**src/rtl/state_sram_reader.sv**
```systemverilog
// Streams the initial state plus seq_lens generated states out of the state SRAM over valid/ready.
// Optional running checksum port enabled by defining STATE_SRAM_READER_CHECKSUM_EN.
module state_sram_reader #(
    parameter int unsigned DATA_WIDTH = 32,
    parameter int unsigned ADDR_WIDTH = 16,
    parameter int unsigned STATE_DIM  = 13,
    parameter int unsigned BASE_ADDR  = 0,
    parameter int unsigned MAX_WORDS  = 780
) (
    input  logic                  clk,
    input  logic                  rst,
    input  logic                  start,
    input  logic [5:0]            seq_lens,
    output logic [ADDR_WIDTH-1:0] sram_addr,
    output logic                  sram_en,
    input  logic [DATA_WIDTH-1:0] sram_rdata,
    output logic                  out_valid,
    input  logic                  out_ready,
    output logic [DATA_WIDTH-1:0] out_data,
    output logic                  out_last,
    output logic                  busy,
    output logic                  done,
    output logic                  overflow
`ifdef STATE_SRAM_READER_CHECKSUM_EN
    ,
    output logic [DATA_WIDTH-1:0] checksum
`endif
);

    localparam int unsigned CNT_W = 11;

    typedef enum logic [1:0] {
        IDLE  = 2'd0,
        READ  = 2'd1,
        DRAIN = 2'd2
    } state_t;

    state_t                state, state_n;
    logic [CNT_W-1:0]      n_words, n_words_n;
    logic [CNT_W-1:0]      issue_cnt, issue_cnt_n;
    logic [CNT_W-1:0]      out_idx, out_idx_n;
    logic [DATA_WIDTH-1:0] fifo_data [2];
    logic [1:0]            fifo_cnt, fifo_cnt_n;
    logic                  rd_ptr, rd_ptr_n;
    logic                  wr_ptr, wr_ptr_n;
    logic                  inflight, inflight_n;
    logic [ADDR_WIDTH-1:0] sram_addr_n;
    logic                  sram_en_n;
    logic                  out_valid_n, out_last_n;
    logic                  busy_n, done_n, overflow_n;
    logic                  pop, bypass, pop_fifo, push, can_issue;
    logic [CNT_W-1:0]      req_words;
`ifdef STATE_SRAM_READER_CHECKSUM_EN
    logic [DATA_WIDTH-1:0] checksum_n;
`endif

    // Head of stream: oldest buffered word, else the read landing this cycle.
    assign out_data = (fifo_cnt != 2'd0) ? fifo_data[rd_ptr]
                    : (inflight ? sram_rdata : '0);

    always_ff @(posedge clk) begin
        if (rst) begin
            state        <= IDLE;
            n_words      <= '0;
            issue_cnt    <= '0;
            out_idx      <= '0;
            fifo_data[0] <= '0;
            fifo_data[1] <= '0;
            fifo_cnt     <= '0;
            rd_ptr       <= 1'b0;
            wr_ptr       <= 1'b0;
            inflight     <= 1'b0;
            sram_addr    <= ADDR_WIDTH'(BASE_ADDR);
            sram_en      <= 1'b0;
            out_valid    <= 1'b0;
            out_last     <= 1'b0;
            busy         <= 1'b0;
            done         <= 1'b0;
            overflow     <= 1'b0;
`ifdef STATE_SRAM_READER_CHECKSUM_EN
            checksum     <= '0;
`endif
        end else begin
            state     <= state_n;
            n_words   <= n_words_n;
            issue_cnt <= issue_cnt_n;
            out_idx   <= out_idx_n;
            if (push) begin
                fifo_data[wr_ptr] <= sram_rdata;
            end
            fifo_cnt  <= fifo_cnt_n;
            rd_ptr    <= rd_ptr_n;
            wr_ptr    <= wr_ptr_n;
            inflight  <= inflight_n;
            sram_addr <= sram_addr_n;
            sram_en   <= sram_en_n;
            out_valid <= out_valid_n;
            out_last  <= out_last_n;
            busy      <= busy_n;
            done      <= done_n;
            overflow  <= overflow_n;
`ifdef STATE_SRAM_READER_CHECKSUM_EN
            checksum  <= checksum_n;
`endif
        end
    end

    always_comb begin
        state_n     = state;
        n_words_n   = n_words;
        issue_cnt_n = issue_cnt;
        out_idx_n   = out_idx;
        rd_ptr_n    = rd_ptr;
        wr_ptr_n    = wr_ptr;
        sram_addr_n = sram_addr;
        sram_en_n   = 1'b0;
        done_n      = 1'b0;
        overflow_n  = overflow;
`ifdef STATE_SRAM_READER_CHECKSUM_EN
        checksum_n  = checksum;
`endif

        // An empty FIFO with a handshake consumes the landing read word directly.
        pop      = out_valid & out_ready;
        bypass   = pop & (fifo_cnt == 2'd0);
        pop_fifo = pop & ~bypass;
        push     = inflight & ~bypass;
        if (pop_fifo) rd_ptr_n = ~rd_ptr;
        if (push)     wr_ptr_n = ~wr_ptr;
        fifo_cnt_n = fifo_cnt + 2'(push) - 2'(pop_fifo);
        inflight_n = sram_en;

        // Words owed to the consumer (buffered + landing + being read) must stay within 2.
        can_issue = (3'(fifo_cnt) + 3'(inflight) + 3'(sram_en)) < (3'd2 + 3'(pop));

        req_words = CNT_W'((CNT_W'(seq_lens) + CNT_W'(1)) * CNT_W'(STATE_DIM));

        if (pop) begin
            out_idx_n = (out_idx == n_words - CNT_W'(1)) ? '0 : out_idx + CNT_W'(1);
`ifdef STATE_SRAM_READER_CHECKSUM_EN
            checksum_n = checksum + out_data;
`endif
        end

        case (state)
            IDLE: begin
                if (start) begin
                    if (req_words > CNT_W'(MAX_WORDS)) begin
                        n_words_n  = CNT_W'(MAX_WORDS);
                        overflow_n = 1'b1;
                    end else begin
                        n_words_n  = req_words;
                        overflow_n = 1'b0;
                    end
                    sram_en_n   = 1'b1;
                    sram_addr_n = ADDR_WIDTH'(BASE_ADDR);
                    issue_cnt_n = CNT_W'(1);
                    out_idx_n   = '0;
                    state_n     = READ;
`ifdef STATE_SRAM_READER_CHECKSUM_EN
                    checksum_n  = '0;
`endif
                end
            end
            READ: begin
                if (can_issue) begin
                    sram_en_n   = 1'b1;
                    sram_addr_n = ADDR_WIDTH'(BASE_ADDR) + ADDR_WIDTH'(issue_cnt);
                    issue_cnt_n = issue_cnt + CNT_W'(1);
                    if (issue_cnt == n_words - CNT_W'(1)) state_n = DRAIN;
                end
            end
            DRAIN: begin
                if (pop && out_last) begin
                    state_n = IDLE;
                    done_n  = 1'b1;
                end
            end
            default: state_n = IDLE;
        endcase

        busy_n      = (state_n != IDLE);
        out_valid_n = (fifo_cnt_n != 2'd0) | inflight_n;
        out_last_n  = out_valid_n & (out_idx_n == n_words_n - CNT_W'(1));
    end

endmodule
```
**config.mk**
```make
export PLATFORM = asap7
export DESIGN_NAME = state_sram_reader
export DESIGN_NICKNAME = d
export VERILOG_FILES = /design/src/rtl/state_sram_reader.sv
export SDC_FILE = /design/constraint.sdc
export NUM_CORES = 1
export LEC_CHECK = 0
export BUFFER_PORTS_ARGS = -buffer_cell BUFx4_ASAP7_75t_R
export CAP_MARGIN = 30
export CORE_UTILIZATION = 54
export CORNER = WC
export DETAILED_ROUTE_END_ITERATION = 8
export PLACE_DENSITY = 0.76
export SLEW_MARGIN = 20
export SYNTH_ARGS = -nofsm -noshare
export SYNTH_HDL_FRONTEND = slang
export SYNTH_SLANG_ARGS = --single-unit
```
**constraint.sdc**
```tcl
# times in ps, capacitances in fF
create_clock -name clk -period 755 [get_ports clk]
set_clock_uncertainty 5 [all_clocks]
set_input_delay 75.5 -clock clk [delete_from_list [all_inputs] [get_ports clk]]
set_output_delay 75.5 -clock clk [all_outputs]
set_load 1 [all_outputs]
```
==> results.json, run 1 <==
{
  "hpwlAfterDp_mm": 1.69,
  "regArea_sq_um": 35.6,
  "dr.pass1.iters": 4,
  "cts.htree.levels": 4,
  "worst-endpoint-arrival_ps": 839,
  "clkLatencyLatePin_ps": 125,
  "drv_cap": 0,
  "p_int_w": 0.000322,
  "dpl-instance-area_sq_um": 129,
  "cp_max_fo": 6,
  "grt_usage": 0.100,
  "syn2layout_area_growth_pct": 16.8,
  "dr.first_iter.drc_count": 177,
  "grt_max_degree": 38,
  "avgSynthCellArea_sq_um": 0.122,
  "die_area_sq_um": 281,
  "hold_viol": 0,
  "wirelength_mm": 2.32,
  "cp-end-kind": "flop",
  "yosys-top-cells-area": "DFFHQNx1, AO21x1, XNOR2x2",
  "pwr-share-clk": 0.386,
  "multi_input_area_sq_um": 72.1,
  "cts.sinks": 122,
  "post-route-util": 0.640,
  "total_power_w": 0.000449,
  "viasPerCell": 7.26,
  "seq_power_share": 0.365,
  "switchingPower_w": 0.000125,
  "gp_congestion": 0.577,
  "ys.flop_type": "DFFHQNx1",
  "fp.dieW_um": 16.7,
  "layout_min_cycle_time_ps": 746,
  "ios": 96,
  "fillCellCount": 1109,
  "final_cell_mix": "DFFHQNx1, AO21x1, BUFx4",
  "grt_overflow_total": 0,
  "ys_async_sr_fraction": 0,
  "cts_tree": "built",
  "worst_pin_slew_ps": 242,
  "ys_ff_latch": 122,
  "port_buffers": 90,
  "m2Wirelength_um": 916,
  "final_nets": 1134,
  "fin_crit_sh": 0.988,
  "grt_pass1_wl_mm": 3.76,
  "num_vias": 8780,
  "clk_root_buffer_cell": "BUFx4",
  "yosysSeqAreaShare": 0.303,
  "design_area_sq_um": 137,
  "ys_types": 41,
  "yosys.area.top_type": "DFFHQNx1",
  "netlist_instances": 959,
  "criticalPathCategory": "reg -> reg",
  "grt_pass1_vias": 7981,
  "slowest_stage": "DFFHQNx1",
  "final_common_cell": "DFFHQNx1",
  "core_area_sq_um": 214,
  "cts.clk_slew.worst_paths_ps": 25,
  "crit_chain": "BUFx2 > AND3x1 > XNOR2x2 > OR5x1 > OR5x1 > OR3x2 > BUFx2 > AND3x1 > AO21x1 > AO32x1 > NAND3x1 > AND4x2",
  "switching_share": 0.278,
  "synth_area_sq_um": 117,
  "hold_class": "in -> reg",
  "wl_per_cell_um": 1.92,
  "antennaDiodeCount": 0,
  "num_rows": 54,
  "setup_viol": 0,
  "drive_above_1_share": 0.381,
  "netlist.area_leader.share": 0.303,
  "drv_slew": 0,
  "slew_headroom": 0.245,
  "required_ps": 848,
  "numCtsBuffers": 17,
  "m3RoutedLength_mm": 1.16,
  "status": "complete, no violations",
  "ant_nets": 0,
  "ir_worst_vdd_mv": 1.89,
  "start_kind": "flop",
  "ys_warn_count": 1,
  "max-clock-path-buffers": 2,
  "dp_slack_ps": -1.77,
  "timing.hold.ws_ps": 14.8,
  "clock.fmax_mhz": 1340,
  "p_comb_frac": 0.249,
  "setup_slack_ps": 9.00,
  "wl_m4_um": 178,
  "dieHeight_um": 16.7,
  "p_per_area_mw_per_mm2": 3270,
  "drc": 0,
  "cpPeakStageDelay_ps": 98,
  "start_util": 0.549,
  "power_leakage_nw": 1860
}
[power by group through the flow]
stage,Sequential (W),Combinational (W),Clock (W)
3_3_place_gp,0.000169,0.000108,0
3_5_place_dp,0.000169,0.000109,0
5_1_grt,0.000164,0.000117,0.000179
6_report,0.000164,0.000112,0.000173
4_1_cts,0.000164,0.000111,0.000174
2_1_floorplan,0.000168,0.0000905,0
[flip-flops by register name (all words and copies together) (netlist names), 2 cells and up, named ones only]
register / flops
sram_addr: 11
out_idx: 11
fifo_data: 64
n_words: 11
state: 2
fifo_cnt: 2
issue_cnt: 11
[kinds of logic after synthesis]
group / share of synthesized area
simple gates: 0.258
compound gates: 0.270
fa+ha+maj: 0.00856
xor+xnor: 0.0765
flops: 0.303
buf+inv: 0.0835
other cells: 0.000372
[worst max-delay path, delay by kind of cell (launching register included)]
family,cells,cell delay [ps]
xor+xnor,1,60
simple gates,7,378
compound gates,2,84
flops,1,98
buf+inv,2,90
[what timing repair did]
action,4_1_cts,5_1_grt
hold buffers,32,0
hold endpoints to repair,64,0
setup buffers,0,4
resized for setup,0,1
setup endpoints to repair,0,2
[metrics by stage]
step | std cells | TNS [ps]
global placement | 1142 | 0
CTS | 1205 | 0
finish | 1209 | 0
detailed placement | 1142 | -1.77
floorplan | 963 | -5.67
global route | 1209 | -0.189
[synthesized netlist by cell type, types with 10 or more instances]
| cell | count |
|---|---|
| AO22x1 | 34 |
| INVx1 | 90 |
| XOR2x2 | 15 |
| OR3x1 | 38 |
| AND4x1 | 13 |
| AND2x2 | 52 |
| AND3x1 | 72 |
| OAI21x1 | 44 |
| OR5x1 | 11 |
| AOI21x1 | 16 |
| BUFx2 | 71 |
| NAND2x1 | 34 |
| NOR2x1 | 64 |
| XNOR2x2 | 41 |
| OR2x2 | 10 |
| AO21x1 | 95 |
| DFFHQNx1 | 122 |
| OA21x2 | 61 |
[final cells by class]
type / instances / share of cell area
clock buffer: 21 / 0.0333
clock inverter: 10 / 0.00829
inverter: 90 / 0.0292
multi-input combinational: 671 / 0.526
sequential: 122 / 0.260
tap: 108 / 0.0230
tie: 5 / 0.00159
timing repair buffer: 182 / 0.119
[layer usage]
metal	vias up	share of wire	GRT usage
M6	0	0	0
M5	0	0.027	0.0235
M2	4728	0.40	0.232
M3	420	0.50	0.209
M4	75	0.077	0.0221
M7	-	0	0
M1	3557	-	-
[path summary, 6_finish.rpt]
path	from	endpoint	slack (ps)	cells past startpoint
setup / recovery	n_words[2]$_SDFF_PP0_	out_last$_SDFF_PP0_	9	12
setup reg to reg	n_words[2]$_SDFF_PP0_	out_last$_SDFF_PP0_	9	12
hold / removal	sram_rdata[13]	fifo_data[0][13]$_SDFFCE_PN0P_	15	3
hold reg to reg	out_last$_SDFF_PP0_	done$_SDFF_PP0_	91	2
No activity file was read; power rests on OpenSTA's default activity.
==> run 2, diff against run 1 <==
MAX_ROUTING_LAYER = M5   (was unset)
RECOVER_POWER = 50   (was unset)
==> results.json, run 2 (synthesized netlist as in run 1, its figures left out) <==
{
  "grt_pass1_wl_mm": 3.77,
  "cts.sinks": 122,
  "setup_viol": 0,
  "fp.dieW_um": 16.7,
  "post-route-util": 0.642,
  "grt_pass1_vias": 7984,
  "total_power_w": 0.000468,
  "port_buffers": 90,
  "final_common_cell": "DFFHQNx1",
  "grt_usage": 0.131,
  "regToRegEndpoint": "out_last$_SDFF_PP0_",
  "num_rows": 54,
  "cts.clk_slew.worst_paths_ps": 23,
  "die_area_sq_um": 281,
  "holdPathEnd": "fifo_data[0][15]$_SDFFCE_PN0P_",
  "final_cell_mix": "DFFHQNx1, AO21x1, BUFx4",
  "clk_root_buffer_cell": "BUFx4",
  "grt_setup_unrepaired": "no",
  "dp_slack_ps": -2.76,
  "largest_reg_flops": 64,
  "cp-end-kind": "flop",
  "ir_worst_vdd_mv": 1.91,
  "power_leakage_nw": 1880,
  "grt_overflow_total": 0,
  "cts_tree": "built",
  "p_per_area_mw_per_mm2": 3400,
  "fin_crit_sh": 0.983,
  "layout_min_cycle_time_ps": 742,
  "status": "complete, no violations",
  "ctsResizeCount": 0,
  "setup_slack_ps": 13.1,
  "start_util": 0.549,
  "reg2reg_from": "n_words[3]$_SDFF_PP0_",
  "top_register": "fifo_data",
  "dieHeight_um": 16.7,
  "grt_max_degree": 41,
  "worst_pin_slew_ps": 243,
  "fillCellCount": 1118,
  "wirelength_mm": 2.35,
  "ios": 96,
  "use_m3": 0.212,
  "criticalPathCategory": "reg -> reg",
  "cts.htree.levels": 4,
  "min_path_cells": 3,
  "clock.fmax_mhz": 1350,
  "dr.first_iter.drc_count": 177,
  "clkLatencyLatePin_ps": 123,
  "drive_above_1_share": 0.379,
  "num_vias": 8705,
  "rr_worst_depth": 12,
  "dr.pass1.iters": 4,
  "drv_cap": 0,
  "viasPerCell": 7.21,
  "hold_class": "in -> reg",
  "r2r_setup_slack_ps": 13,
  "hpwlAfterDp_mm": 1.71,
  "gr-max-usage-layer": "M2",
  "use_m4": 0.0216,
  "ant_nets": 0,
  "wl_per_cell_um": 1.94,
  "grt_use_m2": 0.232,
  "cp_max_fo": 12,
  "worst-endpoint-arrival_ps": 836,
  "start_kind": "flop",
  "syn2layout_area_growth_pct": 17.0,
  "core_area_sq_um": 214,
  "final_nets": 1132,
  "gp_congestion": 0.632,
  "min_from": "sram_rdata[15]",
  "antennaDiodeCount": 0,
  "required_ps": 849,
  "drc": 0,
  "slew_headroom": 0.241,
  "drv_slew": 0,
  "numCtsBuffers": 17,
  "max-clock-path-buffers": 2,
  "hold_viol": 0
}
==> run 2: power by group <==
group | internal, W | switching [W] | total (W)
Clock | 0.000129 | 0.0000625 | 0.000192
Sequential | 0.000159 | 0.00000434 | 0.000164
Combinational | 0.0000568 | 0.0000535 | 0.000112
Total | 0.000345 | 0.000120 | 0.000468
==> run 2: area by class of cell <==
class	instances	area, sq um	share of cell area
Clock buffer	28	5.88	0.0428
Clock inverter	4	0.365	0.00265
Inverter	90	3.99	0.0291
Multi-Input combinational cell	671	72.1	0.525
Sequential cell	122	35.6	0.259
Tap cell	108	3.15	0.0229
Tie cell	5	0.219	0.00159
Timing Repair Buffer	180	16.1	0.117
==> run 2: per-layer routing <==
layer | up-vias | wire length [um]
M3 | 415 | 1190
M4 | 73 | 177
M7 | - | 0
M2 | 4663 | 922
M6 | 0 | 0
M5 | 0 | 61
M1 | 3554 | -
==> run 2: worst max-delay path by stage <==
stage,start,to,depth (start not counted)
2_1_floorplan,seq_lens[0],out_last$_SDFF_PP0_,16
3_3_place_gp,seq_lens[3],out_last$_SDFF_PP0_,15
3_5_place_dp,seq_lens[3],out_last$_SDFF_PP0_,15
4_1_cts,sram_en$_SDFF_PP0_,issue_cnt[10]$_SDFFE_PP0P_,10
5_1_grt,n_words[3]$_SDFF_PP0_,out_last$_SDFF_PP0_,12
6_report,n_words[3]$_SDFF_PP0_,out_last$_SDFF_PP0_,12
==> run 2: critical path, stage by stage, from the launching register on <==
cell	delay, ps
DFFHQNx1	101
AND5x2	72
BUFx3	51
AOI211x1	37
OR4x1	64
OR5x1	81
OR3x2	66
BUFx2	43
AND3x1	34
AO21x1	35
AO32x1	48
NAND3x1	27
AND4x2	50
==> run 2: repair_timing <==
action | in CTS | in global routing
setup buffers | 0 | 1
hold buffers | 32 | 0
endpoints found under the setup margin | 0 | 2
endpoints found under the hold margin | 64 | 0
==> run 2: metrics by stage <==
stage          hold WS, ps  instances  area (sq um)  TNS, ps
6_report              18.5       1208           137        0
3_3_place_gp          92.3       1143           129        0
5_1_grt               12.7       1208           137        0
2_1_floorplan         81.9        963           118    -5.67
4_1_cts               17.0       1207           137        0
3_5_place_dp          92.3       1143           129    -2.76
==> run 3, diff against run 2 <==
CORE_UTILIZATION = 60   (was 54)
PLACE_DENSITY = 0.8   (was 0.76)
clock period = 730 ps   (was 755 ps; I/O delays follow)
==> results.json, run 3 (synthesized netlist as in run 1, its figures left out) <==
{
  "start_kind": "flop",
  "fillCellCount": 1012,
  "required_ps": 826,
  "grt_pass1_vias": 8372,
  "drive_above_1_share": 0.394,
  "final_common_cell": "DFFHQNx1",
  "port_buffers": 90,
  "drv_cap": 0,
  "cts.sinks": 122,
  "wl_m4_um": 170,
  "regArea_sq_um": 35.6,
  "fin_crit_sh": 0.983,
  "dieHeight_um": 16.0,
  "drc": 0,
  "cts_tree": "built",
  "antennaDiodeCount": 0,
  "p_per_area_mw_per_mm2": 3370,
  "final_nets": 1156,
  "ios": 96,
  "status": "finished with violations",
  "hold_class": "in -> reg",
  "clkLatencyLatePin_ps": 125,
  "top_register": "fifo_data",
  "top_layer_used": "M5",
  "num_rows": 51,
  "cp_max_fo": 4,
  "wl_per_cell_um": 1.98,
  "timing.hold.ws_ps": 14.3,
  "gp_congestion": 0.652,
  "m3RoutedLength_mm": 1.25,
  "largest_reg_flops": 64,
  "numCtsBuffers": 17,
  "num_vias": 8929,
  "worst_pin_slew_ps": 504,
  "violations": "max-slew violations",
  "cts.clk_slew.worst_paths_ps": 24,
  "hold_viol": 0,
  "start_util": 0.612,
  "cts.htree.levels": 4,
  "r2r_setup_slack_ps": 12,
  "core_area_sq_um": 192,
  "cp-end-kind": "flop",
  "clock.fmax_mhz": 1390,
  "wirelength_mm": 2.42,
  "viasPerCell": 7.29,
  "fp.dieW_um": 16.0,
  "hpwlAfterDp_mm": 1.77,
  "criticalPathCategory": "reg -> reg",
  "grt_pass1_wl_mm": 3.97,
  "drv_slew": 65,
  "dr.pass1.iters": 6,
  "grt_max_degree": 65,
  "m2Wirelength_um": 928,
  "die_area_sq_um": 256,
  "setup_tns_ps": 0,
  "final_cell_mix": "DFFHQNx1, BUFx2, AO21x1",
  "setup_viol": 0,
  "max-clock-path-buffers": 2,
  "slew_headroom": -0.576,
  "power_leakage_nw": 1900,
  "layout_min_cycle_time_ps": 718,
  "multi_input_area_sq_um": 72.3,
  "ant_nets": 0,
  "grt_usage": 0.150,
  "worst-endpoint-arrival_ps": 814,
  "syn2layout_area_growth_pct": 18.1,
  "dr.first_iter.drc_count": 123,
  "grt_overflow_total": 0,
  "ir_worst_vdd_mv": 1.38,
  "clk_root_buffer_cell": "BUFx4"
}
-- run 3: changes by cell type in the layout (fill, tap and decap cells not counted), sizes merged --
cell	previous run	this run
BUF	208	224
INV	94	101
-- run 3: final timing paths --
check                             start                            end  cells past startpoint
setup / recovery  n_words[0]$_SDFF_PP0_            out_last$_SDFF_PP0_                     12
hold / removal            sram_rdata[5]  fifo_data[0][5]$_SDFFCE_PN0P_                      3
setup reg to reg  n_words[0]$_SDFF_PP0_            out_last$_SDFF_PP0_                     12
hold reg to reg     out_last$_SDFF_PP0_                done$_SDFF_PP0_                      2
-- run 3: area by class of cell --
type | instances | area share
multi-input combinational | 671 | 0.521
sequential | 122 | 0.257
timing repair buffer | 204 | 0.131
clock buffer | 20 | 0.0321
inverter | 90 | 0.0290
tap | 102 | 0.0214
clock inverter | 11 | 0.00715
tie | 5 | 0.00158
-- run 3: through the flow --
stage	instance area (sq um)	power (W)	utilization	worst slack [ps]	std cells
after floorplan	119	0.000268	-	-16.2	963
after global routing	139	0.000479	0.723	-0.767	1225
after CTS	138	0.000466	0.721	1.58	1222
after detailed placement	131	0.000290	0.680	-17.7	1158
final	139	0.000467	0.723	12.1	1225
after global placement	131	0.000289	0.680	-10.5	1158
-- run 3: power by group --
part	leakage [nW]	internal (W)	switching (W)
registers	315	0.000164	0.00000437
clock network	110	0.000108	0.0000697
logic	1480	0.0000623	0.0000569
total	1900	0.000335	0.000131
-- run 3: repair_timing --
item	in CTS	in global routing
resized for setup	0	6
pin swaps	0	4
setup buffers	1	3
gates cloned	0	0
endpoints found under the hold margin	64	0
endpoints found under the setup margin	1	3
hold buffers	32	0
-- run 3: per-layer routing --
metal,vias up,track usage
M1,3601,-
M4,78,0.0225
M2,4809,0.260
M5,0,0.0306
M6,0,-
M7,-,-
M3,441,0.244
-- run 3: critical path, cell delays in order (launching register included) --
cell	delay [ps]
DFFHQNx1	98
BUFx2	45
BUFx2	35
AND2x2	35
XNOR2x2	46
XNOR2x2	58
OR5x1	70
OA31x2	43
XOR2x2	42
OR5x1	75
OR4x1	68
NAND3x1	23
AND4x2	50
